### src/rtl/tl_pkg.sv
// Shared types and helpers for the traffic-light design and its phase monitor.
//   phase_e       : accepted light phase (OFF/RED/GREEN/YELLOW/WALK/INVALID)
//   state_e       : phase-monitor tracking state
//   BLINK_TICKS   : an OFF shorter than this many ticks between identical
//                   phases is a blink, not a phase boundary
//   decode_colour : raw {R,G,B} code -> phase_e using a packed colour table
//   legal_step    : whether a single phase-to-phase step is an allowed sequence
package tl_pkg;

  typedef enum logic [2:0] {
    PH_OFF     = 3'd0,
    PH_RED     = 3'd1,
    PH_GREEN   = 3'd2,
    PH_YELLOW  = 3'd3,
    PH_WALK    = 3'd4,
    PH_INVALID = 3'd7
  } phase_e;

  typedef enum logic [1:0] {
    S_IDLE,
    S_RUN,
    S_GAP
  } state_e;

  localparam int unsigned BLINK_TICKS = 2;

  // colors packs {RED,GREEN,YELLOW,WALK}, RED in the top three bits.
  function automatic phase_e decode_colour(input logic [11:0] colors,
                                           input logic [2:0]  code);
    phase_e ph;
    if (code == colors[11:9])      ph = PH_RED;
    else if (code == colors[8:6])  ph = PH_GREEN;
    else if (code == colors[5:3])  ph = PH_YELLOW;
    else if (code == colors[2:0])  ph = PH_WALK;
    else if (code == 3'b000)       ph = PH_OFF;
    else                           ph = PH_INVALID;
    return ph;
  endfunction

  function automatic logic legal_step(input phase_e a, input phase_e b);
    logic ok;
    ok = 1'b0;
    if (b == PH_OFF) begin
      ok = 1'b1;
    end else if (a == PH_OFF) begin
      ok = (b != PH_INVALID);
    end else begin
      case (a)
        PH_GREEN:  ok = (b == PH_YELLOW);
        PH_YELLOW: ok = (b == PH_RED);
        PH_RED:    ok = (b == PH_GREEN) || (b == PH_WALK);
        PH_WALK:   ok = (b == PH_RED);
        default:   ok = 1'b0;
      endcase
    end
    return ok;
  endfunction

endpackage

### src/rtl/tl_colour_filter.sv
// Synchronises the asynchronous light code, decodes it and accepts a new
// colour only after C_STABLE consecutive identical samples.
//   clk, rst  : clock, asynchronous active-high reset
//   led_rgb   : raw {R,G,B} light code (asynchronous)
//   acc_phase : currently accepted phase
//   acc_chg   : one-cycle pulse, coincident with the first cycle of a new acc_phase
module tl_colour_filter
  import tl_pkg::*;
#(
  parameter int unsigned C_STABLE = 16,
  parameter logic [11:0] C_COLORS = 12'b100_010_110_111
) (
  input  logic       clk,
  input  logic       rst,
  input  logic [2:0] led_rgb,
  output phase_e     acc_phase,
  output logic       acc_chg
);

  localparam int unsigned CW = $clog2(C_STABLE + 1);

  logic [2:0]    sync1_q, sync1_d, sync2_q, sync2_d;
  phase_e        sample;
  phase_e        cand_q, cand_d;
  phase_e        acc_q, acc_d;
  logic [CW-1:0] cnt_q, cnt_d;
  logic          chg_q, chg_d;

  always_comb begin
    sync1_d = led_rgb;
    sync2_d = sync1_q;
    sample  = decode_colour(C_COLORS, sync2_q);
    cand_d  = sample;
    // Run length of identical samples, saturating once the candidate qualifies.
    if (sample == cand_q) begin
      cnt_d = (cnt_q == CW'(C_STABLE)) ? cnt_q : cnt_q + CW'(1);
    end else begin
      cnt_d = CW'(1);
    end
    acc_d = acc_q;
    chg_d = 1'b0;
    if ((cnt_d == CW'(C_STABLE)) && (cand_d != acc_q)) begin
      acc_d = cand_d;
      chg_d = 1'b1;
    end
  end

  always_ff @(posedge clk or posedge rst) begin
    if (rst) begin
      sync1_q <= '0;
      sync2_q <= '0;
      cand_q  <= PH_OFF;
      cnt_q   <= '0;
      acc_q   <= PH_OFF;
      chg_q   <= 1'b0;
    end else begin
      sync1_q <= sync1_d;
      sync2_q <= sync2_d;
      cand_q  <= cand_d;
      cnt_q   <= cnt_d;
      acc_q   <= acc_d;
      chg_q   <= chg_d;
    end
  end

  assign acc_phase = acc_q;
  assign acc_chg   = chg_q;

endmodule

### src/rtl/tl_phase_monitor.sv
// Traffic-light phase monitor: measures the length of every accepted light
// phase in prescaler ticks and flags illegal sequences and out-of-tolerance
// lengths.
//   sysClk, sysRst : clock, asynchronous active-high reset
//   ledRGB         : observed {R,G,B} light (asynchronous)
//   phase          : current accepted phase
//   phaseLen       : length of last completed phase [ticks]
//   phaseStb       : one-cycle strobe, phaseLen/errSeq/errLen valid
//   errSeq, errLen : sequence / length error of the completed phase
//   errCnt         : saturating count of errored completions
module tl_phase_monitor
  import tl_pkg::*;
#(
  parameter int unsigned C_CLK_FRQ    = 100_000_000,
  parameter int unsigned C_TICK_CYC   = 100_000,
  parameter int unsigned C_STABLE     = 16,
  parameter int unsigned C_INT_RED    = 10,
  parameter int unsigned C_INT_GREEN  = 10,
  parameter int unsigned C_INT_YELLOW = 2,
  parameter int unsigned C_INT_WALK   = 5,
  parameter int unsigned C_TOL        = 1,
  parameter logic [11:0] C_COLORS     = 12'b100_010_110_111
) (
  input  logic        sysClk,
  input  logic        sysRst,
  input  logic [2:0]  ledRGB,
  output logic [2:0]  phase,
  output logic [15:0] phaseLen,
  output logic        phaseStb,
  output logic        errSeq,
  output logic        errLen,
  output logic [7:0]  errCnt
);

  // A zero tick period is meaningless; fall back to a 1 ms tick.
  localparam int unsigned TICK_CYC = (C_TICK_CYC == 0) ? (C_CLK_FRQ / 1000) : C_TICK_CYC;
  localparam int unsigned PW       = (TICK_CYC > 1) ? $clog2(TICK_CYC) : 1;

  phase_e        new_ph;
  logic          chg;

  logic [PW-1:0] presc_q, presc_d;
  logic          tick;
  state_e        state_q, state_d;
  phase_e        cur_q, cur_d;
  logic [15:0]   len_q, len_d, len_inc, fresh_len;
  logic [15:0]   snap_q, snap_d;
  logic [1:0]    gap_q, gap_d;
  logic [15:0]   plen_q, plen_d;
  logic          stb_q, stb_d, eseq_q, eseq_d, elen_q, elen_d;
  logic [7:0]    ecnt_q, ecnt_d;
  logic          done, done_seq, done_elen;
  logic [15:0]   done_len;

  tl_colour_filter #(
    .C_STABLE (C_STABLE),
    .C_COLORS (C_COLORS)
  ) u_filter (
    .clk       (sysClk),
    .rst       (sysRst),
    .led_rgb   (ledRGB),
    .acc_phase (new_ph),
    .acc_chg   (chg)
  );

  function automatic logic len_bad(input phase_e a, input logic [15:0] l);
    int unsigned exp_len, got, dev;
    logic        bad;
    got = 32'(l);
    bad = 1'b0;
    case (a)
      PH_RED:    exp_len = C_INT_RED;
      PH_GREEN:  exp_len = C_INT_GREEN;
      PH_YELLOW: exp_len = C_INT_YELLOW;
      PH_WALK:   exp_len = C_INT_WALK;
      default:   exp_len = 0;
    endcase
    dev = (got > exp_len) ? got - exp_len : exp_len - got;
    if (a inside {PH_RED, PH_GREEN, PH_YELLOW, PH_WALK}) bad = (dev > C_TOL);
    return bad;
  endfunction

  always_comb begin
    tick    = (presc_q == PW'(TICK_CYC - 1));
    presc_d = tick ? '0 : presc_q + PW'(1);

    len_inc   = (tick && (len_q != '1)) ? len_q + 16'd1 : len_q;
    // A tick coinciding with an acceptance belongs to the new phase.
    fresh_len = tick ? 16'd1 : 16'd0;

    state_d  = state_q;
    cur_d    = cur_q;
    len_d    = len_inc;
    snap_d   = snap_q;
    gap_d    = (tick && (gap_q != 2'(BLINK_TICKS))) ? gap_q + 2'd1 : gap_q;
    done     = 1'b0;
    done_len = len_q;
    done_seq = 1'b0;

    case (state_q)
      S_IDLE: begin
        if (chg && (new_ph != PH_OFF)) begin
          state_d = S_RUN;
          cur_d   = new_ph;
          len_d   = fresh_len;
        end
      end
      S_RUN: begin
        if (chg) begin
          if (new_ph == PH_OFF) begin
            // Keep counting through the OFF so a blink is seamless; remember
            // the length at the OFF edge in case it turns out to be a boundary.
            state_d = S_GAP;
            snap_d  = len_q;
            gap_d   = tick ? 2'd1 : 2'd0;
          end else begin
            done     = 1'b1;
            done_len = len_q;
            done_seq = !legal_step(cur_q, new_ph);
            cur_d    = new_ph;
            len_d    = fresh_len;
          end
        end
      end
      S_GAP: begin
        if (chg) begin
          state_d = S_RUN;
          if (!((new_ph == cur_q) && (gap_q < 2'(BLINK_TICKS)))) begin
            // Real boundary: the sequence was A->OFF->B, and A->OFF is always
            // legal, so only the OFF->B step can be an error.
            done     = 1'b1;
            done_len = snap_q;
            done_seq = !legal_step(PH_OFF, new_ph);
            cur_d    = new_ph;
            len_d    = fresh_len;
          end
        end
      end
      default: state_d = S_IDLE;
    endcase

    done_elen = done && len_bad(cur_q, done_len);
    stb_d     = done;
    plen_d    = done ? done_len  : plen_q;
    eseq_d    = done ? done_seq  : eseq_q;
    elen_d    = done ? done_elen : elen_q;
    ecnt_d    = (done && (done_seq || done_elen) && (ecnt_q != '1)) ? ecnt_q + 8'd1 : ecnt_q;
  end

  always_ff @(posedge sysClk or posedge sysRst) begin
    if (sysRst) begin
      presc_q <= '0;
      state_q <= S_IDLE;
      cur_q   <= PH_OFF;
      len_q   <= '0;
      snap_q  <= '0;
      gap_q   <= '0;
      plen_q  <= '0;
      stb_q   <= 1'b0;
      eseq_q  <= 1'b0;
      elen_q  <= 1'b0;
      ecnt_q  <= '0;
    end else begin
      presc_q <= presc_d;
      state_q <= state_d;
      cur_q   <= cur_d;
      len_q   <= len_d;
      snap_q  <= snap_d;
      gap_q   <= gap_d;
      plen_q  <= plen_d;
      stb_q   <= stb_d;
      eseq_q  <= eseq_d;
      elen_q  <= elen_d;
      ecnt_q  <= ecnt_d;
    end
  end

  assign phase    = new_ph;
  assign phaseLen = plen_q;
  assign phaseStb = stb_q;
  assign errSeq   = eseq_q;
  assign errLen   = elen_q;
  assign errCnt   = ecnt_q;

endmodule

### config.mk
export PLATFORM = ihp-sg13g2
export DESIGN_NAME = tl_phase_monitor
export DESIGN_NICKNAME = d
export VERILOG_FILES = /design/src/rtl/tl_pkg.sv /design/src/rtl/tl_colour_filter.sv /design/src/rtl/tl_phase_monitor.sv
export SDC_FILE = /design/constraint.sdc
export NUM_CORES = 1
export LEC_CHECK = 0
export BUFFER_PORTS_ARGS = -buffer_cell sg13g2_buf_2
export CAP_MARGIN = 15
export CORE_ASPECT_RATIO = 1.5
export CORE_MARGIN = 17
export CORE_UTILIZATION = 55
export DETAILED_ROUTE_END_ITERATION = 10
export GPL_TIMING_DRIVEN = 0
export PLACE_DENSITY = 0.78
export SYNTH_ARGS = -nofsm -noshare
export SYNTH_HDL_FRONTEND = slang
export SYNTH_SLANG_ARGS = --single-unit
### constraint.sdc
create_clock -name sysClk -period 2.13 [get_ports sysClk]
set_input_delay 0.1065 -clock sysClk [delete_from_list [all_inputs] [get_ports sysClk]]
set_output_delay 0.1065 -clock sysClk [all_outputs]
set_load 0.02 [all_outputs]
**After elaboration in Yosys (flattened, before gate mapping)**

Index checks and enable logic that the tools add are counted.

- Word-level logic and storage cells: 139
- Output and inout bits: 30
- Bits in registers: 101
- Input bits: 5

- $lt $le $gt $ge: 3
- Reduce and logical (&&, ||, !) cells: 24
- Mux-type cells: 58
- Eq/ne operators: 30
- Add/sub/neg operators: 7

Operator list:

| kind | count |
|---|---|
| $mux W16 | 9 |
| $pmux W16 S3 | 1 |
| $gt A16 B32 Y1 | 1 |
| $gt A32 B1 Y1 const B | 1 |
| $mux W32 | 1 |
| $sub A16 B32 Y32 | 1 |
| $sub A32 B16 Y32 | 1 |
| $mux W3 | 10 |
| $mux W1 | 20 |
| $add A17 B1 Y17 const B | 1 |
| $eq A17 B17 Y1 const B | 1 |
| $mux W17 | 1 |
| $add A16 B1 Y16 const B | 1 |
| $mux W2 | 8 |
| $ne A16 B16 Y1 const B | 1 |
| $eq A3 B2 Y1 const B | 5 |
| $eq A3 B3 Y1 const B | 5 |
| $pmux W4 S3 | 1 |
| $eq A5 B5 Y1 const B | 2 |
| $mux W5 | 2 |
| $ne A2 B2 Y1 const B | 5 |
| $logic_not A3 Y1 | 3 |
| $pmux W3 S3 | 1 |
| $add A8 B1 Y8 const B | 1 |
| 24 further kinds | 39 |

**Depth between registers and ports, before layout**

Gate-level depths: netlist of the first run.

- Depth in word-level cells: 14
- Mapped depth: 16
- Mapped depth without buffers: 10

**Cells and area by module**

From an unflattened synthesis of the first run, not the netlist that was laid out.

- Cells, all modules: 585
- Area total of the unflattened synthesis: 10098.6 um2

By module, submodules not included:

| module | times used | cells each | seq. area each (um2) | area each (um2) |
|---|---|---|---|---|
| tl_phase_monitor | 1 | 506 | 4066.1 | 8569.3 |
| tl_colour_filter | 1 | 79 | 881.8 | 1529.4 |

**Worst setup path after synthesis of the first run**

No wires, ideal clock.

- Path kind: reg-to-reg
- Start: register u_filter.acc_q[2] (netlist: u_filter.acc_phase[2])
- End: register ecnt_q[2] (netlist: errCnt[2])
- Buffers on the path: 5
- Setup time: 0.138 ns
- Clock period less this slack: 2.156 ns
- Slack: -0.026 ns
- Arrival time: 2.018 ns
- Data required time: 1.992 ns
- Cell stages (with the launch flop): 16
- Cells stage by stage: dfrbpq_1 -> buf_4 -> xor2_1 -> or4_2 -> nand2_1 -> buf_4 -> mux2_1 -> buf_2 -> a221oi_1 -> buf_2 -> and4_1 -> a221oi_1 -> a221oi_1 -> buf_4 -> a21oi_2 -> a221oi_1

- Cells in the longest elaborated chain, start to end: 14
- Elaborated cells on any way between the ends: 43
- Classes of those cells: add/sub: 2; order compare: 2; eq/ne: 6; mux: 24; reduce/logical: 9

Ends and longest elaborated chain:

| element | RTL line | RTL |
|---|---|---|
| start, declared | tl_colour_filter.sv:25 | `phase_e acc_q, acc_d;` |
| start signal, assigned | tl_colour_filter.sv:54 | `acc_q <= PH_OFF;` |
| start signal, assigned | tl_colour_filter.sv:61 | `acc_q <= acc_d;` |
| branches (longest 12 deep; another with $sub A32 B16 Y32) | -- |  |
| $logic_and A1 B1 Y1 * (2 in series) | tl_phase_monitor.sv:147 | `ecnt_d = (done && (done_seq \|\| done_elen) && (ecnt_q != '1)) ? ecnt_q + 8'd1 : ecnt_q;` |
| end signal, assigned | tl_phase_monitor.sv:174 | `ecnt_q <= ecnt_d;` |
| end, declared | tl_phase_monitor.sv:51 | `logic [7:0] ecnt_q, ecnt_d;` |

Mark *: on every way between the ends. The select of a mux whose other input is x is not followed.
A chain may end at the register's enable or synchronous reset.

**Worst setup path after layout of the first run**

- Start: register cur_q[1]
- End: register ecnt_q[2] (netlist: errCnt[2])

- Cells in the longest elaborated chain, start to end: 14
- Elaborated cells on any way between the ends: 38
- Classes of those cells: add/sub: 2; order compare: 2; eq/ne: 5; mux: 19; reduce/logical: 10

Ends and longest elaborated chain:

| element | RTL line | RTL |
|---|---|---|
| start, declared | tl_phase_monitor.sv:45 | `phase_e cur_q, cur_d;` |
| start signal, assigned | tl_phase_monitor.sv:166 | `cur_q <= cur_d;` |
| branches (longest 12 deep; another with $sub A32 B16 Y32) | -- |  |
| $logic_and A1 B1 Y1 * (2 in series) | tl_phase_monitor.sv:147 |  |

Marked as above.

==> flow_summary.toml, run 1 <==
[synthesis]
synth-seq-cells = 101
ys_top_cells_by_area = "dfrbpq_1 (49%), mux2_1 (8.8%), nor2_1 (5.1%), nand2_1 (3.5%), xor2_1 (3.2%)"
avgSynthCellArea_um2 = 17.0
netlist_area_mm2 = 0.0100
seq_area_frac_synth_pct = 49.3
yosys_most_used_dff = "dfrbpq_1"
yosysWarnings = 1
synth_nets = 596
yosysTopAreaCellShare_pct = 49.3
synth.most_common_cell = "dfrbpq_1"
synth_cells = 591
netlist_top_cells_count = "dfrbpq_1 (101), nor2_1 (71), mux2_1 (49), nand2_1 (49)"
synth_top_area_cell = "dfrbpq_1"
ys_types = 34

[pwr]
p_clk_share_pct = 39.3
peakVddDrop_mv = 6.11
leakagePower_nw = 456
pwr-share-seq_pct = 59.3
p_int_mw = 3.72
p_switching_mw = 0.611
switching_share_pct = 14.1
p_comb_share_pct = 1.4
powerDensity_mw_per_mm2 = 360

[global_route]
antenna_found_initial = 0
grt_first_pass_wirelength_mm = 29.6
grt_max_degree = 17
grt-ovfl-total = 0
grt_pass1_vias = 4491
grt.total_usage_pct = 8.92

[critical_path]
crit_path_max_fanout = 6
r2r_setup_slack_ns = -0.16
path_common_cell = "a221oi_1"
critPathTopFamily = "compound AO/OA/AOI/OAI gates"
crit_buf_inv = 4
rr_worst_depth = 14
required_ns = 2.29
critical_path.startpoint_type = "flop"
r2r-start = "cur_q[1]$_DFFE_PP0P_"
slowest_stage = "or4_2"
endpoint_kind = "flop"
rr_endpoint = "errCnt[2]$_DFFE_PP0P_"
critPathKind = "flop to flop"
max_stage_delay_ns = 0.30
crit_chain = "buf_8, xor2_1, or4_2, nand2_2, buf_16, mux2_2, a221oi_1, buf_2, a21o_1, nand3_1, a221oi_1, buf_4, a21oi_2, a221oi_1"
critical_path_arrival_ns = 2.45

[finish]
multi_input_area_mm2 = 0.00458
fill_cells = 811
syn_to_final_growth_pct = 19.8
layout-drive-gt1-share_pct = 14.5
final_cells = 733
diodes = 0
fin_util_pct = 67.4
regArea_mm2 = 0.00496
layout.nets = 729

[place]
portBuffers = 34
dp_cells = 666
gp_congestion = 0.484
dp_hpwl_mm = 13.2

[sta]
finalMaxSlewViolations = 0
drv_fanout = 1
timing.final.ws_setup_ns = -0.164
max_freq_mhz = 436
min_period_over_period_pct = 108
whs_ns = 0.193
post-route-min-period_ns = 2.29
tightest_slew_ns = 0.378
fin_skew_ns = 0.0188
hold_violations = 0
rsz0062_at_grt = "yes"
finalSetupViolCount = 9
slew_headroom_pct = 84.9

[die]
die_w_um = 144
initial_utilization_pct = 56.2
die_y_um = 200
rows = 43
num_tap_cells = 0
dieArea_mm2 = 0.0288
coreArea_mm2 = 0.0179
top_level_ports = 35

[clock_network]
root_buffer = "buf_8"
path_clk_slew_ns = 0.03
clockBufferDepth = 2
cts_tree = "done"
cts_buffers = 17
cts.sinks = 101
clk_latency_ns = 0.30
htree_levels = 4

[detailed_routing]
antenna_left = 0
drc_errors = 0
via_per_inst = 6.59
wl_mm = 18.7
vias = 4827
wl_per_cell_um = 25.5
drt_iter0_drc = 471
firstDrtPassIters = 5

[hold_path]
hold_depth = 0
min_to = "u_filter.sync2_q[0]$_DFF_PP0_"
hold_start = "u_filter.sync1_q[0]$_DFF_PP0_"
min_path_type = "flop to flop"

[status]
outcome = "complete, but fails checks"
failed_checks = "max-fanout violations, negative setup slack"

[run]
cap_violations = 0
## registers in the layout, summed over array words and instances (netlist names), 2 cells and up
| signal | cells |
|---|---|
| errCnt | 8 |
| u_filter.sync2_q | 3 |
| snap_q | 16 |
| u_filter.cand_q | 3 |
| u_filter.sync1_q | 3 |
| u_filter.acc_phase | 3 |
| len_q | 16 |
| u_filter.cnt_q | 5 |
| state_q | 2 |
| gap_q | 2 |
| phaseLen | 16 |
| presc_q | 17 |
| cur_q | 3 |
## how the worst max path moves through the flow
stage,start,cells past startpoint,slack (ns),end
after global placement,sysRst,2,-0.54,errCnt[1]$_DFFE_PP0P_
after floorplan,u_filter.acc_phase[2]$_DFFE_PP0P_,15,0.006,errCnt[2]$_DFFE_PP0P_
after CTS,cur_q[1]$_DFFE_PP0P_,15,-0.09,errCnt[0]$_DFFE_PP0P_
final,cur_q[1]$_DFFE_PP0P_,14,-0.16,errCnt[2]$_DFFE_PP0P_
after detailed placement,cur_q[1]$_DFFE_PP0P_,17,-0.52,errCnt[2]$_DFFE_PP0P_
after global routing,cur_q[1]$_DFFE_PP0P_,15,-0.28,errCnt[2]$_DFFE_PP0P_
## layout make-up
cell class,instances,share of cell area (%)
Sequential cell,101,41.2
Multi-Input combinational cell,417,38.1
Inverter,24,1.10
Buffer,42,3.07
Clock inverter,11,0.497
Timing Repair Buffer,121,9.84
Clock buffer,17,6.22
## power groups by stage
stage,Clock [mW],Combinational (mW),Sequential [mW]
floorplan,0,0.0359,2.60
global placement,0,0.0457,2.61
detailed placement,0,0.0571,2.59
CTS,1.73,0.0608,2.57
global route,1.80,0.0681,2.57
finish,1.70,0.0601,2.57
## cell families (layout without fill, tap and decap cells)
kind of cell           count (synthesis)  in the layout  synth area share [%]
buffers and inverters                 73            215                  5.69
XOR/XNOR                              43             43                  6.21
multiplexers                          50             50                  9.05
flip-flops                           101            101                  49.3
AO/OA/AOI/OAI                         89             89                  9.32
AND/OR/NAND/NOR                      235            235                  20.5
## layer usage
layer	wire length, um	up-vias	global-route usage (%)
Metal1	-	2387	-
Metal3	6660	228	11.0
Metal4	1500	2	0.717
Metal5	0	-	0
Metal2	10500	2210	26.2
## metrics by stage
stage	TNS [ns]	power, mW	setup WS [ns]	cell area (um^2)
after floorplan	0	2.64	0.00562	10100
after global placement	-52.72	2.65	-0.542	10400
after detailed placement	-5.27	2.65	-0.516	10700
after CTS	-0.567	4.36	-0.0881	11800
after global routing	-2.06	4.44	-0.278	12000
final	-1.12	4.33	-0.164	12000
## timing repair
| item | CTS | global route |
|---|---|---|
| setup buffers | 24 | 19 |
| hold endpoints to repair | 3 | 0 |
| hold buffers | 3 | 0 |
| pin swaps | 14 | 17 |
| gates resized for setup | 33 | 20 |
| setup endpoints to repair | 16 | 9 |
## worst register-to-register path, stage delays in order (launching register included)
cell      delay, ns
dfrbpq_2       0.19
buf_8          0.08
xor2_1         0.12
or4_2          0.30
nand2_2        0.09
buf_16         0.09
mux2_2         0.19
a221oi_1       0.16
buf_2          0.15
a21o_1         0.12
nand3_1        0.10
a221oi_1       0.19
buf_4          0.16
a21oi_2        0.07
a221oi_1       0.15
## cell usage in the layout (no fill, tap or decap), types with 14 or more instances in the layout
cell type  netlist  layout
a21oi_1         22      21
a221oi_1        14      14
buf_1           34      96
buf_16           0      19
buf_2            6      49
dfrbpq_1       101      96
inv_1           24      34
mux2_1          49      47
nand2_1         49      46
nand3_1         19      19
nor2_1          71      71
nor3_1          16      16
o21ai_1         34      34
xnor2_1         21      21
xor2_1          22      22
No activity file was read; power rests on OpenSTA's default activity.
==> run 2: changes to the inputs <==
- SYNTH_HIERARCHICAL: default -> 1
==> flow_summary.toml, run 2 <==
[clock_network]
root_buffer = "buf_8"
htree_levels = 4
clockBufferDepth = 2
cts_buffers = 17
cts.sinks = 101
clk_latency_ns = 0.30
cts_tree = "done"
path_clk_slew_ns = 0.03

[synthesis]
yosys_most_used_dff = "dfrbpq_1"
synth_comb_area_leader = "simple AND/OR/NAND/NOR gates"
synth_nets = 590
yosysWarnings = 4
synth_xor_area_share_pct = 7.04
synthSimpleGateAreaFrac_pct = 21.3
netlist_area_mm2 = 0.0101
ys_types = 40
synth.most_common_cell = "dfrbpq_1"
synth-seq-cells = 101
yosysTopAreaCellShare_pct = 49.0
synth_top_area_cell = "dfrbpq_1"
netlist_top_cells_count = "dfrbpq_1 (101), nand2_1 (52), nor2_1 (47)"
synth_compound_area_share_pct = 9.39
synth_cells = 585
avgSynthCellArea_um2 = 17.3
seq_area_frac_synth_pct = 49.0
ys_top_cells_by_area = "dfrbpq_1 (49%), mux2_1 (6.8%), nand2_1 (3.7%), xnor2_1 (3.6%), xor2_1 (3.4%)"
synthMuxAreaShare_pct = 6.83

[die]
die_w_um = 145
rows = 43
top_level_ports = 35
initial_utilization_pct = 56.5
die_y_um = 200
coreArea_mm2 = 0.0179
dieArea_mm2 = 0.0289
num_tap_cells = 0

[sta]
finalMaxSlewViolations = 0
finalSetupViolCount = 8
max_freq_mhz = 418
post-route-min-period_ns = 2.39
timing.final.ws_setup_ns = -0.261
hold_violations = 0
rsz0062_at_grt = "yes"
drv_fanout = 1
tightest_slew_ns = 0.435
fin_skew_ns = 0.00777
tns_ns = -1.83
min_period_over_period_pct = 112
slew_headroom_pct = 82.7

[critical_path]
critPathTopFamily = "simple AND/OR/NAND/NOR gates"
critical_path.startpoint_type = "flop"
critPathKind = "flop to flop"
crit_buf_inv = 5
required_ns = 2.30
crit_path_max_fanout = 8
endpoint_kind = "flop"
slowest_stage = "or4_1"
crit_chain = "buf_8, xor2_1, or4_1, buf_8, a221oi_1, buf_2, buf_8, xnor2_1, or2_1, a221oi_1, or3_1, or4_1, a221oi_1, buf_4, or3_1, xnor2_1"
critical_path_arrival_ns = 2.56
max_stage_delay_ns = 0.23

[place]
gp_congestion = 0.482
dp_hpwl_mm = 13.6
portBuffers = 34
dp_slack_ns = -0.628
dp_cells = 657

[pwr]
total_power_mw = 4.37
peakVddDrop_mv = 4.80
powerDensity_mw_per_mm2 = 367
leakagePower_nw = 458

[global_route]
grt_first_pass_wirelength_mm = 30.4
grt_pass1_vias = 4669
antenna_found_initial = 0
grt.total_usage_pct = 9.17
grt-ovfl-total = 0
grt_max_degree = 17

[finish]
largest_reg_flops = 17
fin_util_pct = 66.6
final_cells = 722
layout-drive-gt1-share_pct = 13.6
fill_cells = 831
layout_commonest_cell = "dfrbpq_1"
layout.nets = 714
top_register = "presc_q"
final_cell_mix = "dfrbpq_1 (96), buf_1 (88), nand2_1 (51)"
syn_to_final_growth_pct = 17.8
diodes = 0

[detailed_routing]
vias = 4829
firstDrtPassIters = 5
drt_iter0_drc = 409
drc_errors = 0
via_per_inst = 6.69
wl_per_cell_um = 26.0
antenna_left = 0
wl_mm = 18.8

[run]
cap_violations = 0

[hold_path]
min_path_type = "input pin to asynchronous set/reset pin"

[status]
outcome = "complete, but fails checks"
failed_checks = "max-fanout violations, negative setup slack"
==> run 2: cell count changes after synthesis, sizes merged, moves of 4 or more <==
cell | previous run | this run
and2 | 15 | 19
and4 | 9 | 5
buf | 49 | 43
mux2 | 50 | 38
nand3 | 19 | 23
nor2 | 72 | 48
nor2b | 6 | 11
nor4 | 11 | 17
or3 | 0 | 7
xnor2 | 21 | 25
==> run 2: where the power goes <==
| part | switching [mW] | total, mW | internal, mW |
|---|---|---|---|
| Combinational | 0.0420 | 0.0666 | 0.0245 |
| Sequential | 0.0103 | 2.57 | 2.56 |
| Clock | 0.570 | 1.73 | 1.16 |
| Total | 0.622 | 4.37 | 3.75 |
==> run 2: cell families (layout without fill, tap and decap cells) <==
| kind of cell | count (synthesis) | in the layout |
|---|---|---|
| flip-flops | 101 | 101 |
| AO/OA/AOI/OAI | 92 | 92 |
| multiplexers | 38 | 38 |
| AND/OR/NAND/NOR | 236 | 236 |
| XOR/XNOR | 49 | 49 |
| buffers and inverters | 69 | 206 |
==> run 2: path summary, 6_finish.rpt <==
path                                                    from                            end  slack (ns)  cells after the start
setup reg to reg           u_filter/acc_phase[2]$_DFFE_PP0P_          errCnt[5]$_DFFE_PP0P_       -0.26                     16
setup / recovery           u_filter/acc_phase[2]$_DFFE_PP0P_          errCnt[5]$_DFFE_PP0P_       -0.26                     16
hold reg to reg                u_filter/sync1_q[1]$_DFF_PP0_  u_filter/sync2_q[1]$_DFF_PP0_        0.19                      0
min in group sysClk            u_filter/sync1_q[1]$_DFF_PP0_  u_filter/sync2_q[1]$_DFF_PP0_        0.19                      0
hold / removal                                        sysRst  u_filter/sync2_q[2]$_DFF_PP0_        0.16                      3
max in group asynchronous                             sysRst          presc_q[14]$_DFF_PP0_        1.11                      6
==> run 2: per-stage QoR <==
step / area [um^2] / hold WS, ns
floorplan: 10100 / 0.139
global route: 11900 / 0.166
global placement: 10400 / 0.186
finish: 11900 / 0.160
detailed placement: 10700 / 0.187
CTS: 11900 / 0.162
==> run 2: cell type report <==
cell class	count	area [um^2]	area share, %
sequential	101	4960	41.7
multi-input combinational	415	4520	38.0
timing repair buffer	108	976	8.20
clock buffer	21	778	6.54
buffer	40	461	3.87
inverter	26	149	1.25
clock inverter	11	59.9	0.503
==> run 2: tightest hold or removal path, delay by kind of cell <==
kind / cells / cell delay (ns)
buffers and inverters: 3 / 0.22
==> run 2: what timing repair did <==
action / 4_1_cts / 5_1_grt
hold endpoints to repair: 3 / 0
endpoints found under the setup margin: 18 / 14
hold buffers: 3 / 0
resized for setup: 25 / 4
setup buffers: 26 / 9
pin swaps: 19 / 11
==> run 2: metal layers <==
metal   up-vias  GRT usage, %  wire [um]  part of all wire [%]
Metal1     2368             -          -                     -
Metal3      233          11.3       6770                    36
Metal2     2223          27.1      10600                    57
Metal5        -             0         18                 0.096
Metal4        5         0.665       1380                   7.3
